===== src/rtl/timer_pkg.sv =====
// timer_pkg
// Shared definitions for the period timer controller: register addresses,
// CTRL/STATUS bit positions, FSM state encoding and the selector period
// table that the timer itself also uses.
//
// CTRL layout:   [0] enable  [1] mode (0 one-shot, 1 periodic)
//                [4:2] period selector  [5] irq_en (needs DATA_W > 5)
// STATUS layout: [0] pending [1] running [2] overrun (write 1 to clear)
package timer_pkg;

    localparam logic [1:0] ADDR_CTRL    = 2'd0;
    localparam logic [1:0] ADDR_TARGET  = 2'd1;
    localparam logic [1:0] ADDR_STATUS  = 2'd2;
    localparam logic [1:0] ADDR_CAPTURE = 2'd3;

    localparam int CTRL_ENABLE  = 0;
    localparam int CTRL_MODE    = 1;
    localparam int CTRL_SEL_LSB = 2;
    localparam int CTRL_SEL_MSB = 4;
    localparam int CTRL_IRQ_EN  = 5;

    localparam int STAT_PENDING = 0;
    localparam int STAT_RUNNING = 1;
    localparam int STAT_OVERRUN = 2;

    typedef enum logic [1:0] {
        IDLE = 2'd0,
        ARM  = 2'd1,
        RUN  = 2'd2,
        FIRE = 2'd3
    } timerState_e;

    // Timer period in clock cycles for each selector code.
    function automatic logic [15:0] selPeriod(input logic [2:0] sel);
        logic [15:0] period;
        case (sel)
            3'd0:    period = 16'd16;
            3'd1:    period = 16'd32;
            3'd2:    period = 16'd64;
            3'd3:    period = 16'd128;
            3'd4:    period = 16'd256;
            3'd5:    period = 16'd512;
            3'd6:    period = 16'd1024;
            default: period = 16'd2048;
        endcase
        return period;
    endfunction

endpackage


===== src/rtl/timer_edge_det.sv =====
// timer_edge_det
// One-cycle rising-edge detector: a level held high for several cycles
// yields exactly one pulse on the first cycle it is seen high.
//
// Ports:
//   clock  - system clock, rising edge
//   reset  - asynchronous, active-low reset
//   sig_i  - level input (timer expiry)
//   rise_o - high for the cycle in which sig_i is high but was low before
module timer_edge_det (
    input  logic clock,
    input  logic reset,
    input  logic sig_i,
    output logic rise_o
);

    logic sig_q;

    // Remember last cycle's level of the input.
    always_ff @(posedge clock or negedge reset) begin
        if (!reset) begin
            sig_q <= 1'b0;
        end else begin
            sig_q <= sig_i;
        end
    end

    assign rise_o = sig_i & ~sig_q;

endmodule


===== src/rtl/timer_ctrl.sv =====
// timer_ctrl
// CPU-facing controller for the period timer. Holds CTRL/TARGET/STATUS
// registers, drives the timer's reset/enable/selector, counts timer tick
// pulses up to TARGET+1 and raises a maskable interrupt with a
// pending/acknowledge handshake. One-shot and periodic modes.
//
// Ports:
//   clock, reset        - system clock; asynchronous active-low reset
//   we, addr, wdata     - register write strobe, register select, write data
//   rdata               - combinational read data for addr
//   irq_ack, irq        - interrupt acknowledge in, masked interrupt out
//   tmr_tick            - timer expiry level from the timer
//   tmr_reset           - active-high reset to the timer
//   tmr_active          - timer count enable
//   tmr_selector        - timer period select
//
// Build option: define TIMER_CTRL_CAPTURE_EN to add the CAPTURE register
// (count of total fires, readable at address 3). Without it address 3
// reads zero.
module timer_ctrl
    import timer_pkg::*;
#(
    parameter int CNT_W  = 8,
    parameter int DATA_W = 8
) (
    input  logic              clock,
    input  logic              reset,
    input  logic              we,
    input  logic [1:0]        addr,
    input  logic [DATA_W-1:0] wdata,
    output logic [DATA_W-1:0] rdata,
    input  logic              irq_ack,
    output logic              irq,
    input  logic              tmr_tick,
    output logic              tmr_reset,
    output logic              tmr_active,
    output logic [2:0]        tmr_selector
);

    timerState_e      state_q, state_d;
    logic             enable_q, enable_d;
    logic             mode_q, mode_d;
    logic             irqEn_q, irqEn_d;
    logic [2:0]       sel_q, sel_d;
    logic [CNT_W-1:0] target_q, target_d;
    logic [CNT_W-1:0] tickCnt_q, tickCnt_d;
    logic             pending_q, pending_d;
    logic             overrun_q, overrun_d;

    logic             tickEvt;
    logic             ctrlWr, targetWr, statusWr;
    logic [5:0]       wdataLo;
    logic             wrEnable, wrMode, wrIrqEn;
    logic [2:0]       wrSel;
    logic             cfgChange;
    logic             running;
    logic [5:0]       ctrlBits;

    timer_edge_det uEdgeDet (
        .clock  (clock),
        .reset  (reset),
        .sig_i  (tmr_tick),
        .rise_o (tickEvt)
    );

    assign ctrlWr   = we && (addr == ADDR_CTRL);
    assign targetWr = we && (addr == ADDR_TARGET);
    assign statusWr = we && (addr == ADDR_STATUS);

    // The control fields live in the low six bits; resizing first keeps the
    // indexing legal when DATA_W is only 5. With no room for irq_en the
    // interrupt is left permanently unmasked.
    assign wdataLo   = 6'(wdata);
    assign wrEnable  = wdataLo[CTRL_ENABLE];
    assign wrMode    = wdataLo[CTRL_MODE];
    assign wrSel     = wdataLo[CTRL_SEL_MSB:CTRL_SEL_LSB];
    assign wrIrqEn   = (DATA_W > CTRL_IRQ_EN) ? wdataLo[CTRL_IRQ_EN] : 1'b1;
    assign cfgChange = (wrSel != sel_q) || (wrMode != mode_q);

    // FSM state register.
    always_ff @(posedge clock or negedge reset) begin
        if (!reset) begin
            state_q <= IDLE;
        end else begin
            state_q <= state_d;
        end
    end

    // Next-state logic. A CTRL write overrides the normal sequence: clearing
    // enable always stops, and a new mode/selector restarts through ARM. A
    // one-shot FIRE that is re-enabled in the same cycle also restarts,
    // so the FSM agrees with the enable bit the write leaves behind.
    always_comb begin
        state_d = state_q;
        case (state_q)
            IDLE: state_d = IDLE;
            ARM:  state_d = RUN;
            RUN:  if (tickEvt && (tickCnt_q == target_q)) state_d = FIRE;
            FIRE: state_d = mode_q ? RUN : IDLE;
            default: state_d = IDLE;
        endcase
        if (ctrlWr) begin
            if (!wrEnable) begin
                state_d = IDLE;
            end else if ((state_q == IDLE) || cfgChange ||
                         ((state_q == FIRE) && !mode_q)) begin
                state_d = ARM;
            end
        end
    end

    // FSM outputs. The timer is held in reset while idle or arming and keeps
    // counting through FIRE so periodic mode loses no time.
    always_comb begin
        tmr_reset  = 1'b0;
        tmr_active = 1'b0;
        running    = 1'b1;
        case (state_q)
            IDLE: begin
                tmr_reset = 1'b1;
                running   = 1'b0;
            end
            ARM:     tmr_reset  = 1'b1;
            RUN:     tmr_active = 1'b1;
            FIRE:    tmr_active = 1'b1;
            default: tmr_reset  = 1'b1;
        endcase
    end

    // Register next-state logic. FIRE beats a simultaneous acknowledge, and
    // an acknowledge in the FIRE cycle suppresses the overrun flag.
    always_comb begin
        enable_d  = enable_q;
        mode_d    = mode_q;
        sel_d     = sel_q;
        irqEn_d   = irqEn_q;
        target_d  = target_q;
        tickCnt_d = tickCnt_q;
        pending_d = pending_q;
        overrun_d = overrun_q;

        if (ctrlWr) begin
            enable_d = wrEnable;
            mode_d   = wrMode;
            sel_d    = wrSel;
            irqEn_d  = wrIrqEn;
        end else if ((state_q == FIRE) && !mode_q) begin
            enable_d = 1'b0;
        end

        if (targetWr) begin
            target_d = CNT_W'(wdata);
        end

        case (state_q)
            ARM: tickCnt_d = '0;
            RUN: if (tickEvt && (tickCnt_q != target_q)) tickCnt_d = tickCnt_q + CNT_W'(1);
            FIRE: if (mode_q) tickCnt_d = '0;
            default: tickCnt_d = tickCnt_q;
        endcase

        if (state_q == FIRE) begin
            pending_d = 1'b1;
        end else if (irq_ack) begin
            pending_d = 1'b0;
        end

        if (statusWr && wdataLo[STAT_OVERRUN]) begin
            overrun_d = 1'b0;
        end
        if ((state_q == FIRE) && pending_q && !irq_ack) begin
            overrun_d = 1'b1;
        end
    end

    // Register storage.
    always_ff @(posedge clock or negedge reset) begin
        if (!reset) begin
            enable_q  <= 1'b0;
            mode_q    <= 1'b0;
            sel_q     <= 3'd0;
            irqEn_q   <= 1'b0;
            target_q  <= '0;
            tickCnt_q <= '0;
            pending_q <= 1'b0;
            overrun_q <= 1'b0;
        end else begin
            enable_q  <= enable_d;
            mode_q    <= mode_d;
            sel_q     <= sel_d;
            irqEn_q   <= irqEn_d;
            target_q  <= target_d;
            tickCnt_q <= tickCnt_d;
            pending_q <= pending_d;
            overrun_q <= overrun_d;
        end
    end

`ifdef TIMER_CTRL_CAPTURE_EN
    // CAPTURE always equals the running fire count, so one counter serves
    // as both the free-running count and its latched copy.
    logic [CNT_W-1:0] capture_q;

    always_ff @(posedge clock or negedge reset) begin
        if (!reset) begin
            capture_q <= '0;
        end else if (state_q == FIRE) begin
            capture_q <= capture_q + CNT_W'(1);
        end
    end
`endif

    assign ctrlBits     = {irqEn_q, sel_q, mode_q, enable_q};
    assign irq          = pending_q & irqEn_q;
    assign tmr_selector = sel_q;

    // Combinational read mux.
    always_comb begin
        rdata = '0;
        case (addr)
            ADDR_CTRL:   rdata = DATA_W'(ctrlBits);
            ADDR_TARGET: rdata = DATA_W'(target_q);
            ADDR_STATUS: rdata = DATA_W'({overrun_q, running, pending_q});
`ifdef TIMER_CTRL_CAPTURE_EN
            ADDR_CAPTURE: rdata = DATA_W'(capture_q);
`else
            ADDR_CAPTURE: rdata = '0;
`endif
            default:     rdata = '0;
        endcase
    end

endmodule


===== config.mk =====
export PLATFORM = asap7
export DESIGN_NAME = timer_ctrl
export DESIGN_NICKNAME = d
export VERILOG_FILES = /design/src/rtl/timer_pkg.sv /design/src/rtl/timer_edge_det.sv /design/src/rtl/timer_ctrl.sv
export SDC_FILE = /design/constraint.sdc
export NUM_CORES = 1
export LEC_CHECK = 0
export ABC_AREA = 0
export BUFFER_PORTS_ARGS = -buffer_cell BUFx2_ASAP7_75t_R
export CORE_AREA = 1 1 8.3 7.1
export CORNER = TC
export DETAILED_ROUTE_END_ITERATION = 10
export DIE_AREA = 0 0 9.3 8.1
export HOLD_SLACK_MARGIN = 3.0
export PLACE_DENSITY = 0.87
export SYNTH_ARGS = -nofsm -noshare
export SYNTH_HDL_FRONTEND = slang
export SYNTH_SLANG_ARGS = --single-unit

===== constraint.sdc =====
# times in ps, capacitances in fF
create_clock -name clock -period 330 [get_ports clock]
set_clock_uncertainty 20 [all_clocks]
set_input_delay 33 -clock clock [delete_from_list [all_inputs] [get_ports clock]]
set_output_delay 33 -clock clock [all_outputs]
set_load 5 [all_outputs]

===== asap7_excerpts/config.mk =====
# Excerpt of asap7/config.mk
# The design's config.mk overrides what is set with ?=.
export DONT_USE_CELLS          = *x1p*_ASAP7* *xp*_ASAP7*
export DONT_USE_CELLS          += SDF* ICG*
export MIN_ROUTING_LAYER       ?= M2
export MIN_CLK_ROUTING_LAYER   ?= M4
export MAX_ROUTING_LAYER       ?= M7

===== asap7_excerpts/tech.lef =====
# Excerpt of asap7/lef/asap7_tech_1x_201209.lef
LAYER M1
  TYPE ROUTING ;
  DIRECTION VERTICAL ;
  PITCH 0.036 ;
  WIDTH 0.018 ;
END M1
LAYER M2
  TYPE ROUTING ;
  DIRECTION HORIZONTAL ;
  WIDTH 0.018 ;
  PITCH 0.045 0.036 ;
END M2
LAYER M3
  TYPE ROUTING ;
  DIRECTION VERTICAL ;
  PITCH 0.036 ;
  WIDTH 0.018 ;
END M3
LAYER M4
  TYPE ROUTING ;
  DIRECTION HORIZONTAL ;
  PITCH 0.048 ;
  WIDTH 0.024 ;
END M4
LAYER M5
  TYPE ROUTING ;
  DIRECTION VERTICAL ;
  PITCH 0.048 ;
  WIDTH 0.024 ;
END M5
LAYER M6
  TYPE ROUTING ;
  DIRECTION HORIZONTAL ;
  PITCH 0.064 ;
  WIDTH 0.032 ;
END M6
LAYER M7
  TYPE ROUTING ;
  DIRECTION VERTICAL ;
  PITCH 0.064 ;
  WIDTH 0.032 ;
  TYPE ROUTING ;
  DIRECTION VERTICAL ;
END M7
# Excerpt of asap7/lef/asap7sc7p5t_28_R_1x_220121a.lef
SITE asap7sc7p5t
  CLASS CORE ;
  SIZE 0.054 BY 0.270 ;
END asap7sc7p5t

===== asap7_excerpts/setRC.tcl =====
# Excerpt of asap7/setRC.tcl
# kohm/um and fF/um, for estimates until the routed wires are extracted.
set_layer_rc -layer M2 -resistance 4.62311E-02 -capacitance 1.84542E-01
set_layer_rc -layer M3 -resistance 3.63251E-02 -capacitance 1.53955E-01
set_layer_rc -layer M4 -resistance 2.03083E-02 -capacitance 1.89434E-01
set_layer_rc -layer M5 -resistance 1.93005E-02 -capacitance 1.71593E-01
set_layer_rc -layer M6 -resistance 1.18619E-02 -capacitance 1.76146E-01
set_layer_rc -layer M7 -resistance 1.25311E-02 -capacitance 1.47030E-01
set_wire_rc -signal -resistance 3.23151E-02 -capacitance 1.73323E-01
set_wire_rc -clock -resistance 5.13971E-02 -capacitance 1.44549E-01

===== asap7_excerpts/cells.lib =====
/* Excerpt of the cell library that the flow read, with its values unchanged. It holds, for a
   selection of cell families, the type with the most total area after synthesis of run 1. It also
   covers part of the worst setup path after layout of run 1. Some of that path's arcs have their
   delay table, in full. Of an arc's conditions, only those that set its delay on the path are kept.
   All files have the units and conditions of the first. Other cells, attributes and tables are
   omitted. */
/* asap7/lib/NLDM/asap7sc7p5t_AO_RVT_TT_nldm_211120.lib.gz */
library (asap7sc7p5t_AO_RVT_TT_nldm_211120) {
  delay_model : table_lookup;
  capacitive_load_unit (1,ff);
  leakage_power_unit : "1pW";
  time_unit : "1ps";
  voltage_unit : "1V";
  input_threshold_pct_fall : 50;
  input_threshold_pct_rise : 50;
  nom_temperature : 25;
  nom_voltage : 0.7;
  output_threshold_pct_fall : 50;
  output_threshold_pct_rise : 50;
  slew_lower_threshold_pct_fall : 10;
  slew_lower_threshold_pct_rise : 10;
  slew_upper_threshold_pct_fall : 90;
  slew_upper_threshold_pct_rise : 90;
  operating_conditions (PVT_0P7V_25C) {
    process : 1;
    temperature : 25;
    voltage : 0.7;
  }
  lu_table_template (delay_template_7x7_x1) {
    variable_1 : input_net_transition;
    variable_2 : total_output_net_capacitance;
  }
  cell (AO21x1_ASAP7_75t_R) {
    area : 0.08748;
    leakage_power () {
      value : 121.333;
    }
    pin (Y) {
      direction : output;
      function : "(A1 * A2) + (B)";
      timing () {
        related_pin : "B";
        timing_sense : positive_unate;
        timing_type : combinational;
        when : "(!A1 * A2)";
        cell_fall (delay_template_7x7_x1) {
          index_1 ("5, 10, 20, 40, 80, 160, 320");
          index_2 ("0.72, 1.44, 2.88, 5.76, 11.52, 23.04, 46.08");
          values ( \
            "20.81, 23.8612, 29.1279, 38.7999, 57.5879, 94.9455, 169.559", \
            "22.0584, 25.1099, 30.3734, 40.0511, 58.8442, 96.2096, 170.819", \
            "24.6174, 27.6486, 32.9208, 42.6057, 61.4042, 98.7667, 173.379", \
            "28.9417, 32.0751, 37.433, 47.1668, 65.987, 103.329, 177.942", \
            "35.149, 38.4277, 43.9538, 53.8348, 72.8262, 110.203, 184.794", \
            "44.1108, 47.6239, 53.3742, 63.4855, 82.4563, 120.003, 194.66", \
            "57.3373, 61.3034, 67.5283, 77.9373, 96.9572, 134.506, 209.271" \
          );
        }
      }
    }
    pin (A1) {
      direction : input;
      capacitance : 0.556025;
    }
    pin (A2) {
      direction : input;
      capacitance : 0.57002;
    }
    pin (B) {
      direction : input;
      capacitance : 0.570737;
    }
  }
}
/* asap7/lib/NLDM/asap7sc7p5t_INVBUF_RVT_TT_nldm_220122.lib.gz */
library (asap7sc7p5t_INVBUF_RVT_TT_nldm_211120) {
  lu_table_template (delay_template_7x7_x1) {
    variable_1 : input_net_transition;
    variable_2 : total_output_net_capacitance;
  }
  cell (BUFx3_ASAP7_75t_R) {
    area : 0.08748;
    pin (Y) {
      direction : output;
      function : "A";
      timing () {
        related_pin : "A";
        timing_sense : positive_unate;
        timing_type : combinational;
        cell_fall (delay_template_7x7_x1) {
          index_1 ("5, 10, 20, 40, 80, 160, 320");
          index_2 ("1.44, 2.88, 5.76, 11.52, 23.04, 46.08, 92.16");
          values ( \
            "16.6395, 18.8667, 22.6254, 29.2754, 41.9648, 67.0208, 116.975", \
            "18.3329, 20.5664, 24.3236, 30.9962, 43.6936, 68.7655, 118.733", \
            "22.0225, 24.2364, 27.9728, 34.4761, 47.1618, 72.2073, 122.171", \
            "28.2286, 30.5576, 34.4179, 41.1153, 53.6814, 78.6843, 128.637", \
            "36.802, 39.3076, 43.3931, 50.3196, 63.009, 88.0221, 137.98", \
            "48.5232, 51.374, 55.7983, 62.9923, 75.8811, 100.929, 150.946", \
            "64.3952, 67.6884, 72.6856, 80.5673, 93.6845, 118.575, 168.232" \
          );
        }
      }
    }
    pin (A) {
      direction : input;
      capacitance : 0.62959;
    }
  }
}
/* asap7/lib/NLDM/asap7sc7p5t_OA_RVT_TT_nldm_211120.lib.gz */
library (asap7sc7p5t_OA_RVT_TT_nldm_211120) {
  lu_table_template (delay_template_7x7_x1) {
    variable_1 : input_net_transition;
    variable_2 : total_output_net_capacitance;
  }
  cell (OAI22x1_ASAP7_75t_R) {
    area : 0.1458;
    pin (Y) {
      direction : output;
      function : "(!A1 * !A2) + (!B1 * !B2)";
      timing () {
        related_pin : "B1";
        timing_sense : negative_unate;
        timing_type : combinational;
        when : "(A1 * A2 * !B2)";
        cell_rise (delay_template_7x7_x1) {
          index_1 ("5, 10, 20, 40, 80, 160, 320");
          index_2 ("0.72, 1.44, 2.88, 5.76, 11.52, 23.04, 46.08");
          values ( \
            "12.1589, 14.997, 20.6218, 31.7974, 54.1219, 98.6756, 187.822", \
            "13.4976, 16.3431, 21.9972, 33.1611, 55.5217, 100.104, 189.222", \
            "16.0716, 18.9829, 24.6691, 35.9012, 58.2005, 102.816, 191.979", \
            "20.0724, 23.5159, 29.8229, 41.0828, 63.6485, 108.322, 197.21", \
            "25.8012, 30.104, 37.6969, 51.0261, 74.3839, 118.89, 208.129", \
            "33.9399, 39.559, 49.408, 65.8228, 93.3456, 140.7, 230.165", \
            "45.9407, 53.0924, 65.8847, 86.9499, 121.151, 178.092, 272.694" \
          );
        }
      }
    }
    pin (A1) {
      direction : input;
      capacitance : 1.07027;
    }
    pin (A2) {
      direction : input;
      capacitance : 1.2082;
    }
    pin (B1) {
      direction : input;
      capacitance : 0.978748;
    }
    pin (B2) {
      direction : input;
      capacitance : 1.12179;
    }
  }
}
/* asap7/lib/NLDM/asap7sc7p5t_SEQ_RVT_TT_nldm_220123.lib */
library (asap7sc7p5t_SEQ_RVT_TT_nldm_220123) {
  cell (DFFASRHQNx1_ASAP7_75t_R) {
    area : 0.37908;
    leakage_power () {
      value : 288.555;
    }
    pin (QN) {
      direction : output;
      function : "IQN";
    }
    pin (CLK) {
      direction : input;
      capacitance : 0.462899;
    }
    pin (D) {
      direction : input;
      capacitance : 0.561679;
    }
    pin (RESETN) {
      direction : input;
      capacitance : 0.73979;
    }
    pin (SETN) {
      direction : input;
      capacitance : 1.07945;
    }
    ff (IQN,IQNN) {
      clear : "!SETN";
      clocked_on : "CLK";
      next_state : "!D";
      preset : "!RESETN";
    }
  }
}
/* asap7/lib/NLDM/asap7sc7p5t_SIMPLE_RVT_TT_nldm_211120.lib.gz */
library (asap7sc7p5t_SIMPLE_RVT_TT_nldm_211120) {
  cell (XNOR2x2_ASAP7_75t_R) {
    area : 0.16038;
    leakage_power () {
      value : 236.537;
    }
    pin (Y) {
      direction : output;
      function : "(A * B) + (!A * !B)";
    }
    pin (A) {
      direction : input;
      capacitance : 0.972655;
    }
    pin (B) {
      direction : input;
      capacitance : 0.940348;
    }
  }
}

; ---- The excerpt's cells in the synthesized netlist of run 1
[synth_cells_by_type]
columns = cell, n, area_um2
row1 = DFFASRHQNx1, 27, 10.235
row2 = AO21x1, 20, 1.750
row3 = XNOR2x2, 8, 1.283
row4 = OAI22x1, 5, 0.729
row5 = types not in the excerpt (28), 105, 9.579
row6 = all cells, 165, 23.576

; ---- Worst setup path after layout of run 1, arc by arc
; Loads are pin plus wire capacitance. Wire resistance can move a delay away from a plain table lookup.
[layout_launch]
path_kind = reg-to-output
launch_clk_at_ps = 51.9
[layout_arcs]
columns = cell, pins, edges, input_wire_delay_ps, in_slew_ps, fanout, output_load_fF, arc_delay_ps
row1 = DFFASRHQNx1, CLK->QN, rise->fall, 0.0, 47.6, 2, 2.57, 77.4
row2 = BUFx3, A->Y, fall->fall, 0.2, 36.5, 9, 7.83, 35.1
row3 = AND3x1, C->Y, fall->fall, 1.2, 24.3, 1, 0.62, 21.3
row4 = AO21x1, B->Y, fall->fall, 0.0, 7.9, 1, 1.04, 22.9
row5 = OAI22x1, B1->Y, fall->rise, 0.1, 13.4, 1, 0.86, 14.9
row6 = BUFx2, A->Y, rise->rise, 0.1, 28.8, 1, 5.17, 32.5
[layout_capture]
arrival_ps = 258.1
t_required_ps = 277.0
setup_slack_ps = 18.9

==> flow_summary.toml, run 1 <==
[global_routing]
gr-total-overflow = 0
grt_pass1_vias = 1695
grt_pass1_wl_um = 781
grt_max_degree = 28
grt_usage = 0.0804

[placed_design]
gp_congestion = 0.532
dp.final_hpwl_um = 334
port_buffers = 28
placed_area_um2 = 27.6

[clock_network]
cts_tree = "built"
clockBufferDepth = 2
clock_latency_ps = 53
cts.sinks = 27
clk_pin_slew_ps = 49
h-tree-depth = 1
cts_buffers = 3
post-cts-setup-buffer-count = 0
cts-root-buf = "BUFx2"

[synthesis]
synth-seq-area-share = 0.434
ys_warn_count = 1
ys_types = 32
synth_top_area_frac = 0.434
yosys-top-cells-area = "DFFASRHQNx1 43%, AO21x1 7.4%, XNOR2x2 5.4%, NOR2x1 5.2%, OA21x2 3.5%"
syn_inst = 165
async_flop_share = 1.00
avgSynthCellArea_um2 = 0.143
ys_ff_latch = 27
syn_area_um2 = 23.6
synth_ff_type = "DFFASRHQNx1"
yosys.area.top_type = "DFFASRHQNx1"

[timing]
fmax_mhz = 3210
fin_setup_tns_ps = 0
maxSlewHeadroom = 0.632
fin_crit_ps = 311
setup_violations = 0
rsz0062_at_grt = "no"
finalHoldViolations = 0
tightest_slew_ps = 118
timing.hold.ws_ps = 1.45
finalCritPeriodShare = 0.943
slew_viol_final = 0

[layout]
regArea_um2 = 10.2
multiInputGateArea_um2 = 11.5
antenna_cells = 0
fill_cells = 214
area.growth.synth_to_final_pct = 27.0
drive_gt1_frac = 0.419
finalNetCount = 262
finalInstanceArea_um2 = 29.9

[min_path]
hold_class = "in -> async"

[floorplan]
dieArea_um2 = 75.3
rows = 22
start_util = 0.549
die_y_um = 8.10
pin_count = 29
die_w_um = 9.30
fp.coreArea_um2 = 43.0

[worst_setup_path]
cp_cell_sequence = "BUFx3, AND3x1, AO21x1, OAI22x1, BUFx2"
crit_start = "state_q[0]$_DFF_PN0_"
rr_worst_depth = 5
start_kind = "flop"
cp-end-kind = "primary output"
crit_type = "reg -> out"
slowest_stage = "DFFASRHQNx1"
path_depth = 5
critPathMaxStageDelay_ps = 77
rr_startpoint = "target_q[3]$_DFFE_PN0P_"
crit_buf_inv = 2
critPathMaxFanout = 9
critPathArrivalTime_ps = 258
crit_required_ps = 277
cp_top_family = "flip-flops"

[drt]
wire_per_inst_um = 1.64
drtAntennaViolNets = 0
drt_wl_total_um = 477
drt_iter0_markers = 53
vias = 1840
drc = 0
vias_per_cell = 6.34
dr.pass1.iters = 3

[power]
power_density_nw_per_um2 = 8780
leakage_uw = 0.0204
vdd_drop_max_v = 0.00388

[flow_run]
max_cap_violations = 0

[status]
status = "finished clean"
worst reg2reg max path, delay by kind of cell, from the launching register on:
kind | cells | stage delay [ps]
AO/OA/AOI/OAI | 3 | 117
flip-flops | 1 | 82
AND/OR/NAND/NOR | 1 | 37
XOR/XNOR | 1 | 37
cells by family after synthesis:
| group | synth area share |
|---|---|
| AO/OA/AOI/OAI | 0.214 |
| XOR/XNOR | 0.0748 |
| buffers and inverters | 0.0742 |
| flip-flops | 0.434 |
| other | 0.00186 |
| AND/OR/NAND/NOR | 0.201 |
power breakdown:
| group | internal [µW] | switching, µW | leakage [µW] |
|---|---|---|---|
| Clock | 22.2 | 30.4 | 0.000512 |
| Sequential | 88.9 | 16.4 | 0.00436 |
| Combinational | 52.6 | 52.4 | 0.0155 |
| Total | 164 | 99.3 | 0.0204 |
sequential cells by signal, indices dropped and copies added (netlist names):
| name | count |
|---|---|
| uEdgeDet.sig_q | 1 |
| overrun_q | 1 |
| tickCnt_q | 8 |
| pending_q | 1 |
| state_q | 2 |
| irqEn_q | 1 |
| tmr_selector | 3 |
| enable_q | 1 |
| target_q | 8 |
| mode_q | 1 |
per-layer routing:
layer,routed length [µm],track usage
M5,11,0.0152
M6,0,0
M4,57,0.0297
M2,179,0.181
M3,228,0.166
M7,0,0
Yosys cell counts (2+ instances only):
cell / number
NOR2x1: 14
XNOR2x2: 8
OR3x1: 3
BUFx6f: 3
OR2x2: 2
NAND2x1: 8
XOR2x2: 3
AND3x1: 7
AO21x1: 20
OAI21x1: 4
OAI22x1: 5
BUFx2: 4
OA21x2: 8
AND2x2: 8
DFFASRHQNx1: 27
AND4x1: 5
OA211x2: 5
INVx1: 17
through the flow:
stage          power (µW)  instances  worst slack (ps)  utilization
6_report              263        290              18.9        0.697
5_1_grt               270        290              12.2        0.697
4_1_cts               262        290              18.6        0.697
3_5_place_dp          207        260              35.2        0.643
3_3_place_gp          206        260              38.8        0.643
2_1_floorplan         189        191              39.8            -
cell type report:
type,count,area share
multi-input cells,110,0.386
flip-flops and latches,27,0.342
repair buffers,59,0.146
well taps,44,0.0428
tie cells,27,0.0394
inverters,19,0.0302
clock buffers,4,0.0141
final timing paths:
| check | to | slack [ps] |
|---|---|---|
| setup / recovery | rdata[1] | 19 |
| min in group clock | target_q[6]$_DFFE_PN0P_ | 5 |
| hold / removal | pending_q$_DFFE_PN0P_ | 1 |
| setup reg to reg | tickCnt_q[1]$_DFFE_PN0P_ | 23 |
| hold reg to reg | overrun_q$_DFFE_PN0P_ | 33 |
| max in group asynchronous | target_q[2]$_DFFE_PN0P_ | 258 |
timing repair:
action,4_1_cts,5_1_grt
endpoints found under the hold margin,46,0
resized for setup,0,0
hold buffers,26,0
endpoints found under the setup margin,0,0
placed cells by master, fill, tap and decap left out, types with 4 or more instances in the layout:
| master | instances |
|---|---|
| BUFx2 | 57 |
| DFFASRHQNx1 | 27 |
| TIEHIx1 | 27 |
| AO21x1 | 20 |
| INVx1 | 17 |
| NOR2x1 | 14 |
| NAND2x1 | 8 |
| AND2x2 | 8 |
| XNOR2x2 | 8 |
| OA21x2 | 8 |
| AND3x1 | 7 |
| OAI22x1 | 5 |
| OA211x2 | 5 |
| AND4x1 | 5 |
| BUFx3 | 5 |
| OAI21x1 | 4 |
(Power assumes the default switching activity.)
==> inputs of run 2 (changes only) <==
--- a/config.mk
+++ b/config.mk
@@ -13,4 +13,5 @@
 export DIE_AREA = 0 0 9.3 8.1
 export HOLD_SLACK_MARGIN = 3.0
+export MAX_ROUTING_LAYER = M5
 export PLACE_DENSITY = 0.87
 export SYNTH_ARGS = -nofsm -noshare
==> constraint.sdc (replaced) <==
# times in ps, capacitances in fF
create_clock -name clock -period 330 [get_ports clock]
set_clock_uncertainty 20 [all_clocks]
set_input_delay 16.5 -clock clock [delete_from_list [all_inputs] [get_ports clock]]
set_output_delay 16.5 -clock clock [all_outputs]
set_load 5 [all_outputs]
==> run 2 against run 1 <==
Effect of this change:
- utilization rose by 3.0 points
- flip-flop and latch count is the same
- count of clock-buffer cells in the layout unchanged
- critical path type is now reg -> reg
- global-route usage rose by 2.4 points
- clock power about the same
- maximum frequency rose by 2.7%
- hold slack better by 5.4 ps
- total power increased by 2.5%
- via count about the same
- worst setup slack better by 8.2 ps
==> flow_summary.toml, run 2 (same netlist as run 1, synthesis figures left out) <==
[status]
status = "finished clean"

[layout]
antenna_cells = 0
area.growth.synth_to_final_pct = 32.5
final_cell_mix = "77 x BUFx2, 27 x DFFASRHQNx1, 27 x TIEHIx1, 20 x AO21x1, 17 x INVx1"
final_common_cell = "BUFx2"
drive_gt1_frac = 0.458
finalNetCount = 280
multiInputGateArea_um2 = 11.5
fill_cells = 214
regArea_um2 = 10.2

[floorplan]
fp.coreArea_um2 = 43.0
die_y_um = 8.10
die_w_um = 9.30
dieArea_um2 = 75.3
start_util = 0.549
rows = 22
pin_count = 29

[timing]
tightest_slew_ps = 141
rsz0062_at_grt = "no"
slew_viol_final = 0
timing.hold.ws_ps = 6.86
setup_violations = 0
maxSlewHeadroom = 0.561
finalCritPeriodShare = 0.918
fin_crit_ps = 303
fmax_mhz = 3300
setup_ws_ps = 27.1
fin_setup_tns_ps = 0
finalHoldViolations = 0

[global_routing]
grt_pass1_wl_um = 769
gr-total-overflow = 0
grt_usage = 0.104
grt_max_degree = 28
grt_pass1_vias = 1715

[worst_setup_path]
slowest_stage = "DFFASRHQNx1"
critPathArrivalTime_ps = 321
cp-end-kind = "flop"
reg2reg_slack_ps = 27
crit_required_ps = 348
cp_cell_sequence = "XNOR2x2, AND4x1, AO21x1, AO32x1, AO22x2"
critPathMaxStageDelay_ps = 83
crit_type = "reg -> reg"
start_kind = "flop"
critPathMaxFanout = 10

[drt]
vias = 1841
vias_per_cell = 5.98
drtAntennaViolNets = 0
drc = 0
drt_wl_total_um = 480
wire_per_inst_um = 1.56
dr.pass1.iters = 4
drt_iter0_markers = 48

[clock_network]
clock_latency_ps = 52
cts.sinks = 27
cts_buffers = 3
cts-root-buf = "BUFx2"
cts_tree = "built"
clockBufferDepth = 2
h-tree-depth = 1
clk_pin_slew_ps = 47
cts_resized = 0

[flow_run]
max_cap_violations = 0

[power]
comb_power_share = 0.415
internal-power_uw = 169
power_density_nw_per_um2 = 8630
switchingPower_uw = 100
power.share.sequential = 0.391
swShare = 0.372
vdd_drop_max_v = 0.00386
clkPwrFrac = 0.194
finalPower_uw = 270
leakage_uw = 0.0215

[min_path]
hold_class = "in -> reg"

[placed_design]
pre_cts_ws_ps = 36.8
dp.final_hpwl_um = 333
port_buffers = 28
gp_congestion = 0.602
==> run 2: cell types whose count changed in the layout (fill, tap and decap cells not counted), sizes merged <==
cell,previous run,this run
BUF,63,81
==> run 2: worst max-delay path: cells and delay by family (launching register included) <==
kind / cells / cell delay [ps]
flops: 1 / 83
simple gates: 1 / 34
xor+xnor: 1 / 37
compound gates: 3 / 113
==> run 2: worst paths after layout <==
| kind | end | from | depth (start not counted) |
|---|---|---|---|
| max | tickCnt_q[1]$_DFFE_PN0P_ | target_q[4]$_DFFE_PN0P_ | 5 |
| min | target_q[6]$_DFFE_PN0P_ | wdata[6] | 5 |
| max reg2reg | tickCnt_q[1]$_DFFE_PN0P_ | target_q[4]$_DFFE_PN0P_ | 5 |
| min reg2reg | overrun_q$_DFFE_PN0P_ | overrun_q$_DFFE_PN0P_ | 2 |
| max in group asynchronous | target_q[7]$_DFFE_PN0P_ | reset | 5 |
| min in group asynchronous | uEdgeDet.sig_q$_DFF_PN0_ | reset | 5 |
==> run 2: what timing repair did <==
| item | 4_1_cts | 5_1_grt |
|---|---|---|
| setup buffers | 0 | 0 |
| endpoints found under the hold margin | 48 | 0 |
| hold buffers | 46 | 0 |
==> run 2: layer usage <==
layer / GRT usage / wire length, µm / up-vias
M1: - / - / 730
M2: 0.185 / 186 / 972
M3: 0.166 / 243 / 129
M4: 0.0243 / 44 / 10
M5: 0.0118 / 7 / 0
M6: - / 0 / 0
M7: - / 0 / -
==> run 2: metrics by stage <==
| stage | utilization | cell area, µm² | instances |
|---|---|---|---|
| 3_3_place_gp | 0.639 | 27.5 | 258 |
| 3_5_place_dp | 0.639 | 27.5 | 258 |
| 5_1_grt | 0.727 | 31.2 | 308 |
| 6_report | 0.727 | 31.2 | 308 |
| 2_1_floorplan | - | 24.7 | 191 |
| 4_1_cts | 0.727 | 31.2 | 308 |
==> run 2: area by class of cell <==
cell class / instances / share of cell area
clock buffer: 4 / 0.0135
tap: 44 / 0.0411
multi-input combinational: 110 / 0.370
sequential: 27 / 0.328
timing repair buffer: 77 / 0.181
tie: 27 / 0.0378
inverter: 19 / 0.0289
==> run 2: power by group through the flow <==
stage	logic, µW	clock network, µW	registers (µW)
after floorplan	82.6	0	106
after global placement	97.8	0	107
after detailed placement	98.2	0	108
after CTS	111	52.5	105
after global routing	116	54.5	106
final	112	52.3	105
==> inputs of run 3 (changes only) <==
- CELL_PAD_IN_SITES_DETAIL_PLACEMENT: unset -> 2
- CELL_PAD_IN_SITES_GLOBAL_PLACEMENT: unset -> 2
- CORE_AREA: 1 1 8.3 7.1 -> 1 1 10 8.4
- DIE_AREA: 0 0 9.3 8.1 -> 0 0 11 9.4
- PLACE_DENSITY: 0.87 -> 0.86
==> run 3 against run 2 <==
Effect of this change:
- critical path depth unchanged
- register-to-register slack lost 8 ps
- sequential power about the same
- wire length grew 47%
- total power fell by 0.54%
- utilization fell by 24 points
- die area rose by 37%
- critical endpoint unchanged
==> flow_summary.toml, run 3 (same netlist as run 1, synthesis figures left out) <==
[status]
status = "finished clean"

[clock_network]
clk_pin_slew_ps = 52
cts_tree = "built"
cts-root-buf = "BUFx2"
clock_latency_ps = 55
cts_buffers = 3
post-cts-setup-buffer-count = 0
cts.sinks = 27
h-tree-depth = 1
cts_resized = 0
clockBufferDepth = 2

[layout]
final_cell_mix = "81 x BUFx2, 27 x DFFASRHQNx1, 27 x TIEHIx1, 20 x AO21x1, 17 x INVx1"
fill_cells = 466
finalNetCount = 285
drive_gt1_frac = 0.468
final_common_cell = "BUFx2"
area.growth.synth_to_final_pct = 34.8
antenna_cells = 0

[worst_setup_path]
rr_startpoint = "target_q[3]$_DFFE_PN0P_"
critPathMaxFanout = 10
cp-end-kind = "flop"
cp_top_family = "compound AO/OA/AOI/OAI gates"
critPathArrivalTime_ps = 331
start_kind = "flop"
rr_worst_depth = 5
critPathMaxStageDelay_ps = 86
reg2reg_to = "tickCnt_q[1]$_DFFE_PN0P_"
slowest_stage = "DFFASRHQNx1"
reg2reg_slack_ps = 19
crit_type = "reg -> reg"
crit_required_ps = 350
path_depth = 5
crit_buf_inv = 0
cp_cell_sequence = "XNOR2x2, AND4x1, AO21x1, AO32x1, AO22x2"

[timing]
fmax_mhz = 3210
fin_setup_tns_ps = 0
timing.hold.ws_ps = 5.46
finalCritPeriodShare = 0.943
tightest_slew_ps = 143
fin_crit_ps = 311
finalHoldViolations = 0
setup_violations = 0
slew_viol_final = 0
rsz0062_at_grt = "no"
maxSlewHeadroom = 0.553

[global_routing]
grt_pass1_vias = 1980
grt_max_degree = 28
gr-total-overflow = 0
grt_pass1_wl_um = 1100
grt_usage = 0.112

[power]
vdd_drop_max_v = 0.00219
leakage_uw = 0.0218
power_density_nw_per_um2 = 8430

[floorplan]
die_y_um = 9.40
pin_count = 29
rows = 27
die_w_um = 11
dieArea_um2 = 103
start_util = 0.361
fp.coreArea_um2 = 65.3

[drt]
dr.pass1.iters = 3
vias_per_cell = 6.30
drt_iter0_markers = 15
drc = 0
drt_wl_total_um = 707
drtAntennaViolNets = 0
vias = 2035
wire_per_inst_um = 2.19

[min_path]
whs_path_depth = 5
hp-start = "tmr_tick"
min_to = "uEdgeDet.sig_q$_DFF_PN0_"
hold_class = "in -> reg"

[placed_design]
dp.final_hpwl_um = 408
gp_congestion = 0.583
port_buffers = 28

[flow_run]
max_cap_violations = 0
-- run 3: worst min-delay path, cell delays in order --
cell	delay (ps)
BUFx2	15
BUFx2	17
BUFx2	17
BUFx2	19
BUFx2	18
-- run 3: per-stage QoR --
step	std cells	setup slack [ps]	cell area, µm²	util	total power, µW
2_1_floorplan	191	39.8	24.7	-	189
3_3_place_gp	269	37.7	27.8	0.426	207
3_5_place_dp	269	32.9	27.8	0.426	208
4_1_cts	323	22.6	31.8	0.486	265
5_1_grt	323	13.1	31.8	0.486	276
6_report	323	18.7	31.8	0.486	268
-- run 3: power breakdown --
part           switching, µW  internal, µW
sequential              17.6          88.9
clock                   32.5          11.1
combinational           58.4          59.5
total                    109           159
-- run 3: cell type report --
class | instances | area, µm² | area share
Clock inverter | 1 | 0.0875 | 0.00275
Clock buffer | 3 | 0.219 | 0.00688
Tie cell | 27 | 1.18 | 0.0372
Tap cell | 54 | 1.57 | 0.0495
Timing Repair Buffer | 82 | 6.04 | 0.190
Inverter | 19 | 0.904 | 0.0284
Multi-Input combinational cell | 110 | 11.5 | 0.363
Sequential cell | 27 | 10.2 | 0.322
-- run 3: timing repair --
action	CTS	global route
setup endpoints to repair	0	0
hold buffers	50	0
endpoints found under the hold margin	48	0
-- run 3: layer usage --
| metal | wire [µm] | vias up | GRT usage |
|---|---|---|---|
| M1 | - | 740 | - |
| M2 | 272 | 1182 | 0.180 |
| M3 | 374 | 99 | 0.193 |
| M4 | 48 | 14 | 0.0275 |
| M5 | 12 | 0 | 0.0115 |
| M6 | 0 | 0 | - |
| M7 | 0 | - | - |
-- run 3: how the worst max path moves through the flow --
stage	startpoint	to	slack, ps
floorplan	state_q[1]$_DFF_PN0_	tickCnt_q[4]$_DFFE_PN0P_	40
global placement	tickCnt_q[5]$_DFFE_PN0P_	tickCnt_q[1]$_DFFE_PN0P_	38
detailed placement	tickCnt_q[5]$_DFFE_PN0P_	tickCnt_q[1]$_DFFE_PN0P_	33
CTS	tickCnt_q[5]$_DFFE_PN0P_	tickCnt_q[1]$_DFFE_PN0P_	23
global route	tickCnt_q[5]$_DFFE_PN0P_	tickCnt_q[1]$_DFFE_PN0P_	13
finish	target_q[3]$_DFFE_PN0P_	tickCnt_q[1]$_DFFE_PN0P_	19
